`config.mk`:
```
export PLATFORM = ihp-sg13g2
export DESIGN_NAME = freq_readout
export DESIGN_NICKNAME = d
export VERILOG_FILES = /design/src/rtl/freq_readout_pkg.sv /design/src/rtl/edge_sync.sv /design/src/rtl/freq_readout.sv
export SDC_FILE = /design/constraint.sdc
export NUM_CORES = 1
export LEC_CHECK = 0
export BUFFER_PORTS_ARGS = -buffer_cell sg13g2_buf_2
export CAP_MARGIN = 20
export CORE_UTILIZATION = 45
export CTS_BUF_LIST = sg13g2_buf_16
export DETAILED_ROUTE_END_ITERATION = 10
export PLACE_DENSITY_LB_ADDON = 0.2
export SYNTH_ARGS = -nofsm -noshare
export SYNTH_HDL_FRONTEND = slang
export SYNTH_SLANG_ARGS = --single-unit
```
`constraint.sdc`:
```
create_clock -name CLK -period 1.8 [get_ports CLK]
set_input_delay 0.36 -clock CLK [delete_from_list [all_inputs] [get_ports CLK]]
set_output_delay 0.36 -clock CLK [all_outputs]
set_load 0.01 [all_outputs]
```
`src/rtl/freq_readout_pkg.sv`:
```
// Shared state encoding and counter sizing helpers for the pixel frequency readout.
// The sizing functions are also used to dimension the frequency_module counters.
package freq_readout_pkg;

    localparam logic [1:0] ST_ARM     = 2'd0;
    localparam logic [1:0] ST_MEASURE = 2'd1;
    localparam logic [1:0] ST_STALL   = 2'd2;

    // Longest half-period worth measuring; beyond this the input is considered stuck.
    function automatic int timeout_cycles(input int clock_freq, input int low_freq);
        return 2 * clock_freq / low_freq;
    endfunction

    function automatic int count_bits(input int clock_freq, input int low_freq);
        return $clog2(timeout_cycles(clock_freq, low_freq));
    endfunction

endpackage

```
`src/rtl/edge_sync.sv`:
```
// Two-flop synchronizer plus history flop; flags either edge of an asynchronous input.
module edge_sync (
    input  logic clk,
    input  logic rst_n,
    input  logic din,
    output logic toggle
);

    // [0],[1] synchronize, [2] holds the previous synchronized value
    logic [2:0] sr;

    always_ff @(posedge clk or negedge rst_n) begin
        if (!rst_n) sr <= '0;
        else        sr <= {sr[1:0], din};
    end

    assign toggle = sr[2] ^ sr[1];

endmodule

```
`src/rtl/freq_readout.sv`:
```
// Measures the half-period of the pixel square wave, averages 2^AVG_LOG2 samples,
// and presents the result through a single-entry valid/ready register.
module freq_readout
    import freq_readout_pkg::*;
#(
    parameter  int CLOCK_FREQ     = 50_000_000,
    parameter  int LOW_FREQ       = 1_000,
    parameter  int AVG_LOG2       = 2,
    localparam int COUNT_BITS     = count_bits(CLOCK_FREQ, LOW_FREQ),
    localparam int TIMEOUT_CYCLES = timeout_cycles(CLOCK_FREQ, LOW_FREQ)
) (
    input  logic                  CLK,
    input  logic                  RST_N,
    input  logic                  EN,
    input  logic                  FREQ_IN,
    input  logic                  READY,
    output logic                  VALID,
    output logic [COUNT_BITS-1:0] PERIOD_OUT,
    output logic                  TIMEOUT,
    output logic                  OVERRUN
);

    localparam int ACC_W = COUNT_BITS + AVG_LOG2;
    localparam int IDX_W = AVG_LOG2 + 1;
    localparam logic [IDX_W-1:0]      LAST_IDX    = IDX_W'((1 << AVG_LOG2) - 1);
    localparam logic [COUNT_BITS-1:0] CNT_TIMEOUT = COUNT_BITS'(TIMEOUT_CYCLES);

    logic                  toggle;
    logic [1:0]            state;
    logic [COUNT_BITS-1:0] cnt;
    logic [ACC_W-1:0]      acc;
    logic [ACC_W-1:0]      sum;
    logic [IDX_W-1:0]      idx;
    logic                  res_vld;
    logic                  res_to;
    logic [COUNT_BITS-1:0] res_val;
    logic [COUNT_BITS-1:0] res_avg;

    edge_sync u_edge_sync (
        .clk    (CLK),
        .rst_n  (RST_N),
        .din    (FREQ_IN),
        .toggle (toggle)
    );

    assign sum     = acc + ACC_W'(cnt);
    assign res_avg = COUNT_BITS'(sum >> AVG_LOG2);

    // Measurement FSM; a finished result is staged for one cycle in res_*.
    always_ff @(posedge CLK or negedge RST_N) begin
        if (!RST_N) begin
            state   <= ST_ARM;
            cnt     <= '0;
            acc     <= '0;
            idx     <= '0;
            res_vld <= 1'b0;
            res_to  <= 1'b0;
            res_val <= '0;
        end else begin
            res_vld <= 1'b0;
            if (!EN) begin
                state <= ST_ARM;
                cnt   <= '0;
                acc   <= '0;
                idx   <= '0;
            end else begin
                case (state)
                    ST_ARM, ST_STALL: begin
                        if (toggle) begin
                            state <= ST_MEASURE;
                            cnt   <= COUNT_BITS'(1);
                        end
                    end
                    ST_MEASURE: begin
                        if (toggle) begin
                            cnt <= COUNT_BITS'(1);
                            if (idx == LAST_IDX) begin
                                res_vld <= 1'b1;
                                res_to  <= 1'b0;
                                res_val <= res_avg;
                                acc     <= '0;
                                idx     <= '0;
                            end else begin
                                acc <= sum;
                                idx <= idx + IDX_W'(1);
                            end
                        end else if (cnt == CNT_TIMEOUT) begin
                            res_vld <= 1'b1;
                            res_to  <= 1'b1;
                            res_val <= '1;
                            acc     <= '0;
                            idx     <= '0;
                            state   <= ST_STALL;
                        end else begin
                            cnt <= cnt + COUNT_BITS'(1);
                        end
                    end
                    default: state <= ST_ARM;
                endcase
            end
        end
    end

    // Result register: a held, unconsumed result wins over a new one.
    always_ff @(posedge CLK or negedge RST_N) begin
        if (!RST_N) begin
            VALID      <= 1'b0;
            PERIOD_OUT <= '0;
            TIMEOUT    <= 1'b0;
            OVERRUN    <= 1'b0;
        end else if (res_vld) begin
            if (!VALID || READY) begin
                VALID      <= 1'b1;
                PERIOD_OUT <= res_val;
                TIMEOUT    <= res_to;
                if (VALID) OVERRUN <= 1'b0;
            end else begin
                OVERRUN <= 1'b1;
            end
        end else if (VALID && READY) begin
            VALID   <= 1'b0;
            OVERRUN <= 1'b0;
        end
    end

endmodule

```
==> flow_summary.ini, run 1 <==
[synthesis]
synth.avg_cell_area_sq_um = 15.4
netlist_area_sq_um = 8640
synthCells = 560
ys_seq_elements = 83
yosysUniqueCellTypes = 30
yosysSeqAreaShare_pct = 47.1
synthesis.nets = 565
ys_top_cells_by_area = dfrbpq_1, o21ai_1, nand2_1
synth_top_area_share_pct = 47.1
yosysTopAreaCell = dfrbpq_1
synth_flop_cell = dfrbpq_1
synth.yosys.warnings = 1

[cells_and_area]
fin_area_sq_um = 9900
layout.cells.non_filler = 648
fin_nets = 642
multiInputGateArea_sq_um = 3920
drive_gt1_share_pct = 10.8
n_antenna_cell = 0
seq_area_sq_um = 4070
synthToLayoutAreaGrowth_pct = 14.5
fill_cells = 1056

[global_route]
grt_use_total_pct = 6.80
grt_overflow = 0
grt_pass1_vias = 3972
grt_first_pass_wirelength_mm = 24.0
antenna_found_initial = 0
grt_max_degree = 17

[floorplanning]
dieArea_sq_um = 30100
die_w_um = 174
well_tap_count = 0
start_util_pct = 45.9
fp-row-count = 36
boundaryPins = 25
fp.coreArea_sq_um = 18800
die_h_um = 174

[place]
port-buffer-count = 24
dpl-instance-area_sq_um = 8900
dp_cells = 606
gp_congestion = 0.469
hpwl_mm = 11.2

[worst_setup_path]
setup.worst_path.end = res_val[16]
r2r_slack_ns = 0.03
r2r_cells = 10
path_class = register to register
start_kind = register
crit_start = cnt[4]
crit_fanout = 5
cp_data_required_time_ns = 1.88
r2r_end = res_val[16]
worstSetupEndpointType = register
arrival_ns = 1.85
r2r_start = cnt[4]

[timing]
drv_fanout = 1
fin_crit_sh_pct = 98.5
setup_tns_ns = 0
worst_pin_slew_ns = 0.322
slew_violations = 0
relSlewSlack_pct = 87.2
finalHoldViolCount = 0
fmax_ghz = 0.564
period_needed_ns = 1.77
fin_skew_ns = 0.0137
setup_viol = 0
rsz0062_at_grt = true

[clocking]
cts_hold_buf = 0
cts.sinks = 83
cts_tree = built
cts_made_buffers = 17
cts.clk_slew.worst_paths_ns = 0.03
clk_latency_ns = 0.22
htreeDepth = 4
clk_path_buf_depth = 2
clock-root-buffer = buf_16

[route]
routed_wl_mm = 14.8
wire_per_inst_um = 22.8
drt_pre_antenna_iters = 4
vias = 3982
viasPerCell = 6.15
drt_iter0_drc = 149
drc = 0
ant_nets = 0

[worst_hold_path]
hold_class = register to register

[run_status]
violations = fanout limit
status = finished with violations

[power]
ir_drop_v = 0.0426
total_power_mw = 4.68
switching_share_pct = 15.9
power.internal_mw = 3.94
p_sw_uw = 742
p_leak_nw = 615
seqPwrFrac_pct = 53.6
p_per_area_nw_per_um2 = 473
comb_power_share_pct = 3.6
p_clk_share_pct = 42.8

[flow_run]
cap_violations = 0
==> per-layer routing <==
layer,routed length (um),global-route usage [%],vias to the layer above
Metal5,0,0,-
Metal4,511,0,0
Metal3,6600,10.9,67
Metal2,7680,17.0,1800
Metal1,-,-,2115
==> layout by cell type, fill, tap and decap left out, types with 18 or more instances in the layout <==
cell      instances
xnor2_1          26
a21oi_1          25
a22oi_1          30
dfrbpq_1         80
nor2_1           49
o21ai_1          65
nand2_1          56
buf_2            33
a21o_1           18
inv_1            53
xor2_1           18
buf_1            71
==> worst max-delay path, cell delays in order, from the launching register on <==
cell and delay (ns):
dfrbpq_2 0.20, a22oi_1 0.21, o21ai_1 0.14, a21o_1 0.15
nand3_1 0.07, a22oi_1 0.10, o21ai_1 0.24, a21oi_2 0.12
o21ai_1 0.18, xor2_1 0.16, a22oi_1 0.07
==> timing repair <==
item	in CTS	in global routing
setup buffers	0	12
endpoints found under the setup margin	0	12
resized for setup	0	17
==> cells in the mapped netlist (6+ instances only) <==
library cell  number
nor2_1            52
a21oi_1           27
nor3_1            13
a22oi_1           30
nand2_1           57
xnor2_1           26
or2_1              6
a221oi_1           7
nand3_1           17
and2_1             8
a21o_1            19
buf_8              6
nand2b_1          11
buf_1             24
xor2_1            18
o21ai_1           65
inv_1             40
dfrbpq_1          83
buf_2             16
==> flip-flops by register name (all words and copies together) (netlist names) <==
name,flops
VALID,1
idx,3
OVERRUN,1
TIMEOUT,1
u_edge_sync.sr,3
PERIOD_OUT,17
res_val,17
res_to,1
cnt,17
state,2
acc,19
res_vld,1
==> how the worst min path moves through the flow <==
stage | startpoint | end | slack (ns) | cells after the start
2_1_floorplan | u_edge_sync.sr[0] | u_edge_sync.sr[1] | 0.18 | 0
3_3_place_gp | u_edge_sync.sr[0] | u_edge_sync.sr[1] | 0.18 | 0
3_5_place_dp | u_edge_sync.sr[0] | u_edge_sync.sr[1] | 0.19 | 0
4_1_cts | u_edge_sync.sr[0] | u_edge_sync.sr[1] | 0.20 | 0
5_1_grt | u_edge_sync.sr[0] | u_edge_sync.sr[1] | 0.21 | 0
6_report | u_edge_sync.sr[0] | u_edge_sync.sr[1] | 0.19 | 0
==> area by class of cell <==
class                   count  share of cell area (%)
inverters                  40                    2.20
flip-flops and latches     83                    41.1
clock buffers              17                    7.79
repair buffers            106                    8.52
clock inverters            13                   0.715
multi-input cells         389                    39.6
==> cells by family (layout without fill, tap and decap cells) <==
group / after synthesis / count (layout) / share of synthesized area [%]
mux: 4 / 4 / 0.840
xor+xnor: 44 / 44 / 7.39
simple gates: 190 / 190 / 18.6
flops: 83 / 83 / 47.1
compound gates: 151 / 151 / 17.9
buf+inv: 88 / 176 / 8.19
==> per-stage QoR <==
step	hold slack, ns	setup WS (ns)	util, %
global placement	0.185	0.0754	47.3
floorplan	0.184	0.179	-
global route	0.206	-0.0606	52.6
finish	0.194	0.0274	52.6
CTS	0.196	0.0162	51.8
detailed placement	0.188	0.000993	47.3
==> power by group through the flow <==
stage	clock, mW	sequential [mW]	combinational (mW)
floorplan	0	2.53	0.0917
global placement	0	2.53	0.167
detailed placement	0	2.53	0.170
CTS	2.03	2.51	0.171
global route	2.10	2.51	0.191
finish	2.00	2.51	0.168
(Power assumes the default switching activity.)
==> run 2, diff against run 1 <==
--- a/config.mk
+++ b/config.mk
@@ -5,6 +5,7 @@
 export SDC_FILE = /design/constraint.sdc
 export NUM_CORES = 1
 export LEC_CHECK = 0
+export ABC_AREA = 1
 export BUFFER_PORTS_ARGS = -buffer_cell sg13g2_buf_2
 export CAP_MARGIN = 20
 export CORE_UTILIZATION = 45
==> run 2 against run 1 <==
Worst setup slack worse by 0.029 ns. Non-clock buffer count decreased by 14. Largest cell class unchanged. Clock-buffer cell count is the same. First-iteration DRC count up 5.4%. Clock skew about the same. Global-route usage about the same. The run ends with fanout limit, setup timing unresolved. Final cell count shrank 7.4%. Utilization rose by 3.9 points. Combinational power grew to 3.8 times the previous value.
==> flow_summary.ini, run 2 <==
[run_status]
status = finished with violations
violations = fanout limit, setup timing

[synthesis]
yosysUniqueCellTypes = 27
synth_top_area_share_pct = 53.7
synth_flop_cell = dfrbpq_1
netlist_area_sq_um = 7570
synthesis.nets = 500
synthCells = 495
yosysTopAreaCell = dfrbpq_1
synth_common_cells = nand2_1, dfrbpq_1, inv_1
ys_top_cells_by_area = dfrbpq_1, nand2_1, o21ai_1
synth.avg_cell_area_sq_um = 15.3
yosysSeqAreaShare_pct = 53.7
ys_seq_elements = 83
synth.most_common_cell = nand2_1
synth.yosys.warnings = 1

[route]
wl_metal4_um = 110
routed_wl_mm = 12.9
drt_pre_antenna_iters = 4
vias = 3462
viasPerCell = 5.77
ant_nets = 0
metal2_length_mm = 6.95
drc = 0
drt_iter0_drc = 157
wire_per_inst_um = 21.6
wl_metal3_mm = 5.89

[cells_and_area]
final_common_cell = nand2_1
fill_cells = 864
n_antenna_cell = 0
fin_area_sq_um = 9100
layout.cells.non_filler = 600
synthToLayoutAreaGrowth_pct = 20.2
fin_util_pct = 56.5
most-common-layout-cells = nand2_1, dfrbpq_1, inv_1
fin_nets = 594
largest-register = acc
largest_register_ffs = 19
drive_gt1_share_pct = 14.8

[worst_setup_path]
start_kind = register
worstSetupEndpointType = register
path_class = register to register
crit_family = simple AND/OR/NAND/NOR gates
crit_slowest_cell = dfrbpq_2
arrival_ns = 1.89
crit_buf_inv = 1
crit_chain = nand2_2 -> o21ai_1 -> nand2_2 -> nand3_1 -> nand3_1 -> buf_2 -> a21oi_2 -> o21ai_1 -> o21ai_1 -> nand3_1 -> nand3_1 -> nand3_1 -> nand2_2 -> nand2_2 -> nand2_2 -> xor2_1 -> o21ai_1
slowest_delay_ns = 0.20
r2r_slack_ns = -0.002
cp_data_required_time_ns = 1.89
crit_fanout = 4

[clocking]
clk_latency_ns = 0.22
cts.clk_slew.worst_paths_ns = 0.03
clk_path_buf_depth = 2
clock-root-buffer = buf_16
htreeDepth = 4
cts_made_buffers = 17
cts_hold_buf = 0
cts_tree = built
cts.sinks = 83

[floorplanning]
start_util_pct = 47.0
fp-row-count = 33
die_h_um = 165
boundaryPins = 25
die_w_um = 165
fp.coreArea_sq_um = 16100
dieArea_sq_um = 27100
well_tap_count = 0

[global_route]
grt_overflow = 0
grt_use_total_pct = 6.76
antenna_found_initial = 0
grt_max_degree = 17
grt_pass1_vias = 3419
grt_first_pass_wirelength_mm = 20.8

[worst_hold_path]
hold_class = register to register

[power]
p_per_area_nw_per_um2 = 631
total_power_mw = 5.74
ir_drop_v = 0.0231
p_leak_nw = 499

[place]
dp_slack_ns = -0.00509
port-buffer-count = 24
dp_cells = 555
gp_congestion = 0.436
dpl-instance-area_sq_um = 8060
hpwl_mm = 9.85

[timing]
slew_violations = 0
drv_fanout = 1
relSlewSlack_pct = 84.2
worst_pin_slew_ns = 0.396
fin_skew_ns = 0.0138
fmax_ghz = 0.555
setup_viol = 1
fin_ws_ns = -0.00171
finalHoldViolCount = 0
rsz0062_at_grt = true
period_needed_ns = 1.80
fin_crit_sh_pct = 100

[flow_run]
cap_violations = 0
==> run 2: changes by cell type after synthesis, moves of 7 or more <==
cell	change
and2_1	-8
buf_1	-13
o21ai_1	-18
nand2_2	+14
buf_2	-16
a21o_1	-19
xor2_1	-8
inv_1	+28
a22oi_1	-12
a221oi_1	-7
nand2_1	+38
nor2_1	-15
xnor2_1	-19
==> run 2: layer usage <==
metal,vias to the layer above,track usage (%),part of all wire [%]
Metal5,-,0,0
Metal2,1549,16.4,54
Metal3,36,11.1,45
Metal4,0,0,0.85
Metal1,1877,-,-
==> run 2: where the power goes <==
part           switching [mW]  internal [mW]
Clock                   0.603           1.38
Sequential              0.108           3.01
Combinational           0.355          0.278
Total                    1.07           4.67
==> run 2: timing repair <==
item,4_1_cts,5_1_grt
pin swaps,2,18
setup buffers,1,15
resized for setup,1,18
endpoints found under the setup margin,2,37
==> run 2: final cells by class <==
| type | count | area, sq um | share of cell area, % |
|---|---|---|---|
| repair buffers | 92 | 818 | 8.99 |
| inverters | 72 | 401 | 4.41 |
| clock inverters | 13 | 70.8 | 0.778 |
| clock buffers | 17 | 771 | 8.47 |
| multi-input cells | 323 | 2970 | 32.6 |
| flip-flops and latches | 83 | 4070 | 44.7 |
==> run 2: kinds of logic (layout without fill, tap and decap cells) <==
family                    after synthesis  in the layout  synth area share, %
AOI/OAI and AO/OA                      94             94                 11.7
xor gates and xnor gates               17             17                 3.26
buffers and inverters                  89            194                 7.84
DFF                                    83             83                 53.7
muxes                                   2              2                0.480
and+or+nand+nor                       210            210                 23.0
==> run 2: through the flow <==
step                hold WS [ns]  setup TNS, ns
floorplan                  0.184              0
global placement           0.184              0
detailed placement         0.184       -0.00509
CTS                        0.193              0
global route               0.193          -1.96
finish                     0.189       -0.00171
==> run 2: final timing paths <==
path                                    from  cells past startpoint                end
hold / removal             u_edge_sync.sr[0]                      0  u_edge_sync.sr[1]
max in group asynchronous              RST_N                      3            acc[11]
min in group asynchronous              RST_N                      2  u_edge_sync.sr[1]
setup reg to reg                      cnt[0]                     17            acc[15]
hold reg to reg            u_edge_sync.sr[0]                      0  u_edge_sync.sr[1]
setup / recovery                      cnt[0]                     17            acc[15]
==> run 3, diff against run 2 <==
--- a/config.mk
+++ b/config.mk
@@ -6,7 +6,7 @@
 export NUM_CORES = 1
 export LEC_CHECK = 0
 export ABC_AREA = 1
-export BUFFER_PORTS_ARGS = -buffer_cell sg13g2_buf_2
+export BUFFER_PORTS_ARGS = -buffer_cell sg13g2_buf_4
 export CAP_MARGIN = 20
 export CORE_UTILIZATION = 45
 export CTS_BUF_LIST = sg13g2_buf_16
==> constraint.sdc (replaced) <==
create_clock -name CLK -period 2.03 [get_ports CLK]
set_input_delay 0.406 -clock CLK [delete_from_list [all_inputs] [get_ports CLK]]
set_output_delay 0.406 -clock CLK [all_outputs]
set_load 0.01 [all_outputs]
==> run 3 against run 2 <==
The flow finishes with violations (fanout limit). Largest power group unchanged. First-iteration DRC count is 8.3% higher. Clock power is 12% lower. Combinational power is 5.1% lower.
==> flow_summary.ini, run 3 (synthesized netlist as in run 2, its figures left out) <==
[run_status]
status = finished with violations
violations = fanout limit

[timing]
setup_viol = 0
slew_violations = 0
fin_crit_sh_pct = 90.1
worst_pin_slew_ns = 0.338
period_needed_ns = 1.83
fmax_ghz = 0.547
whs_ns = 0.193
setup_tns_ns = 0
finalHoldViolCount = 0
rsz0062_at_grt = false
fin_ws_ns = 0.201
drv_fanout = 1
fin_skew_ns = 0.0110
relSlewSlack_pct = 86.5

[power]
ir_drop_v = 0.0174
comb_power_share_pct = 11.7
p_clk_share_pct = 34.3
p_leak_nw = 511
p_sw_uw = 935
p_per_area_nw_per_um2 = 582
switching_share_pct = 18.2
seqPwrFrac_pct = 54.0
power.internal_mw = 4.20

[global_route]
grt_use_total_pct = 6.66
grt_pass1_vias = 3383
antenna_found_initial = 0
grt_max_degree = 17
grt_overflow = 0
grt_first_pass_wirelength_mm = 20.6

[worst_setup_path]
start_kind = register
path_class = register to register
cp_data_required_time_ns = 2.11
worstSetupEndpointType = register
crit_fanout = 6
arrival_ns = 1.91

[cells_and_area]
fin_area_sq_um = 8830
fin_nets = 563
seq_area_sq_um = 4070
multiInputGateArea_sq_um = 2910
fill_cells = 885
most-common-layout-cells = nand2_1, dfrbpq_1, inv_1
largest_register_ffs = 19
drive_gt1_share_pct = 11.2
final_common_cell = nand2_1
largest-register = acc
synthToLayoutAreaGrowth_pct = 16.7
n_antenna_cell = 0

[route]
drt_pre_antenna_iters = 4
drc = 0
wire_per_inst_um = 21.6
drt_iter0_drc = 170
vias = 3304
wl_metal4_um = 220
ant_nets = 0
metal2_length_mm = 6.46
wl_metal3_mm = 5.60
routed_wl_mm = 12.3
viasPerCell = 5.81

[floorplanning]
dieArea_sq_um = 27100
die_h_um = 165
start_util_pct = 47.0
die_w_um = 165
well_tap_count = 0
fp.coreArea_sq_um = 16100
boundaryPins = 25
fp-row-count = 33

[clocking]
cts.clk_slew.worst_paths_ns = 0.02
htreeDepth = 4
cts.sinks = 83
cts_tree = built
cts_hold_buf = 0
clock-root-buffer = buf_16
clk_latency_ns = 0.22
clk_path_buf_depth = 2
cts_made_buffers = 17

[place]
dpl-instance-area_sq_um = 7980
port-buffer-count = 24
hpwl_mm = 9.54
gp_congestion = 0.436
dp_slack_ns = 0.163

[worst_hold_path]
hold_class = register to register

[flow_run]
cap_violations = 0
[run 3: cell count changes in the layout (fill, tap and decap cells not counted), moves of 2 or more]
cell | before | now
buf_1 | 58 | 37
nor2_2 | 5 | 2
buf_8 | 5 | 0
nor2_1 | 34 | 37
buf_2 | 26 | 0
nand2_1 | 90 | 95
dfrbpq_1 | 80 | 82
buf_4 | 3 | 24
nand2_2 | 19 | 14
dfrbpq_2 | 3 | 1
[run 3: final timing paths]
path	from	endpoint	cells past startpoint	slack (ns)
max in group asynchronous	RST_N	acc[13]	3	1.08
max reg2reg	cnt[0]	res_val[13]	16	0.20
min reg2reg	u_edge_sync.sr[0]	u_edge_sync.sr[1]	0	0.19
min in group asynchronous	RST_N	state[1]	1	0.40
min	u_edge_sync.sr[0]	u_edge_sync.sr[1]	0	0.19
max	cnt[0]	res_val[13]	16	0.20
[run 3: power by group through the flow]
stage                     Combinational (mW)  Clock (mW)  Sequential [mW]
final                                  0.601        1.76             2.77
after CTS                              0.618        1.80             2.78
after global routing                   0.679        1.86             2.80
after detailed placement               0.613           0             2.79
after floorplan                        0.259           0             2.81
after global placement                 0.610           0             2.78
[run 3: worst max-delay path, cell delays in order (launching register included)]
cell,delay (ns)
dfrbpq_2,0.21
nand2_2,0.07
o21ai_1,0.14
nand2_2,0.07
nand3_1,0.06
nand3_1,0.12
a21oi_1,0.10
o21ai_1,0.10
o21ai_1,0.14
nand3_1,0.11
nand3_1,0.07
nand3_1,0.10
nand2_2,0.06
nand2_1,0.05
nand2_1,0.05
xor2_1,0.16
a22oi_1,0.08
[run 3: metrics by stage]
| stage | total power, mW | std cells | utilization (%) |
|---|---|---|---|
| floorplan | 3.06 | 495 | - |
| global placement | 3.39 | 537 | 49.5 |
| detailed placement | 3.40 | 537 | 49.5 |
| CTS | 5.19 | 567 | 54.7 |
| global route | 5.34 | 569 | 54.8 |
| finish | 5.14 | 569 | 54.8 |
[run 3: per-layer routing]
| layer | share of wire (%) | up-vias | GRT usage (%) |
|---|---|---|---|
| Metal2 | 53 | 1467 | 16.6 |
| Metal5 | 0 | - | 0 |
| Metal1 | - | 1801 | - |
| Metal4 | 1.8 | 0 | 0 |
| Metal3 | 46 | 36 | 10.6 |
[run 3: repair_timing]
action	4_1_cts	5_1_grt
endpoints found under the hold margin	0	0
gates resized for setup	0	1
setup buffers	0	2
setup endpoints to repair	0	5
[run 3: layout make-up]
cell class | instances | area share, %
Multi-Input combinational cell | 323 | 32.9
Inverter | 72 | 4.52
Sequential cell | 83 | 46.0
Timing Repair Buffer | 61 | 6.98
Clock buffer | 17 | 8.73
Clock inverter | 13 | 0.801
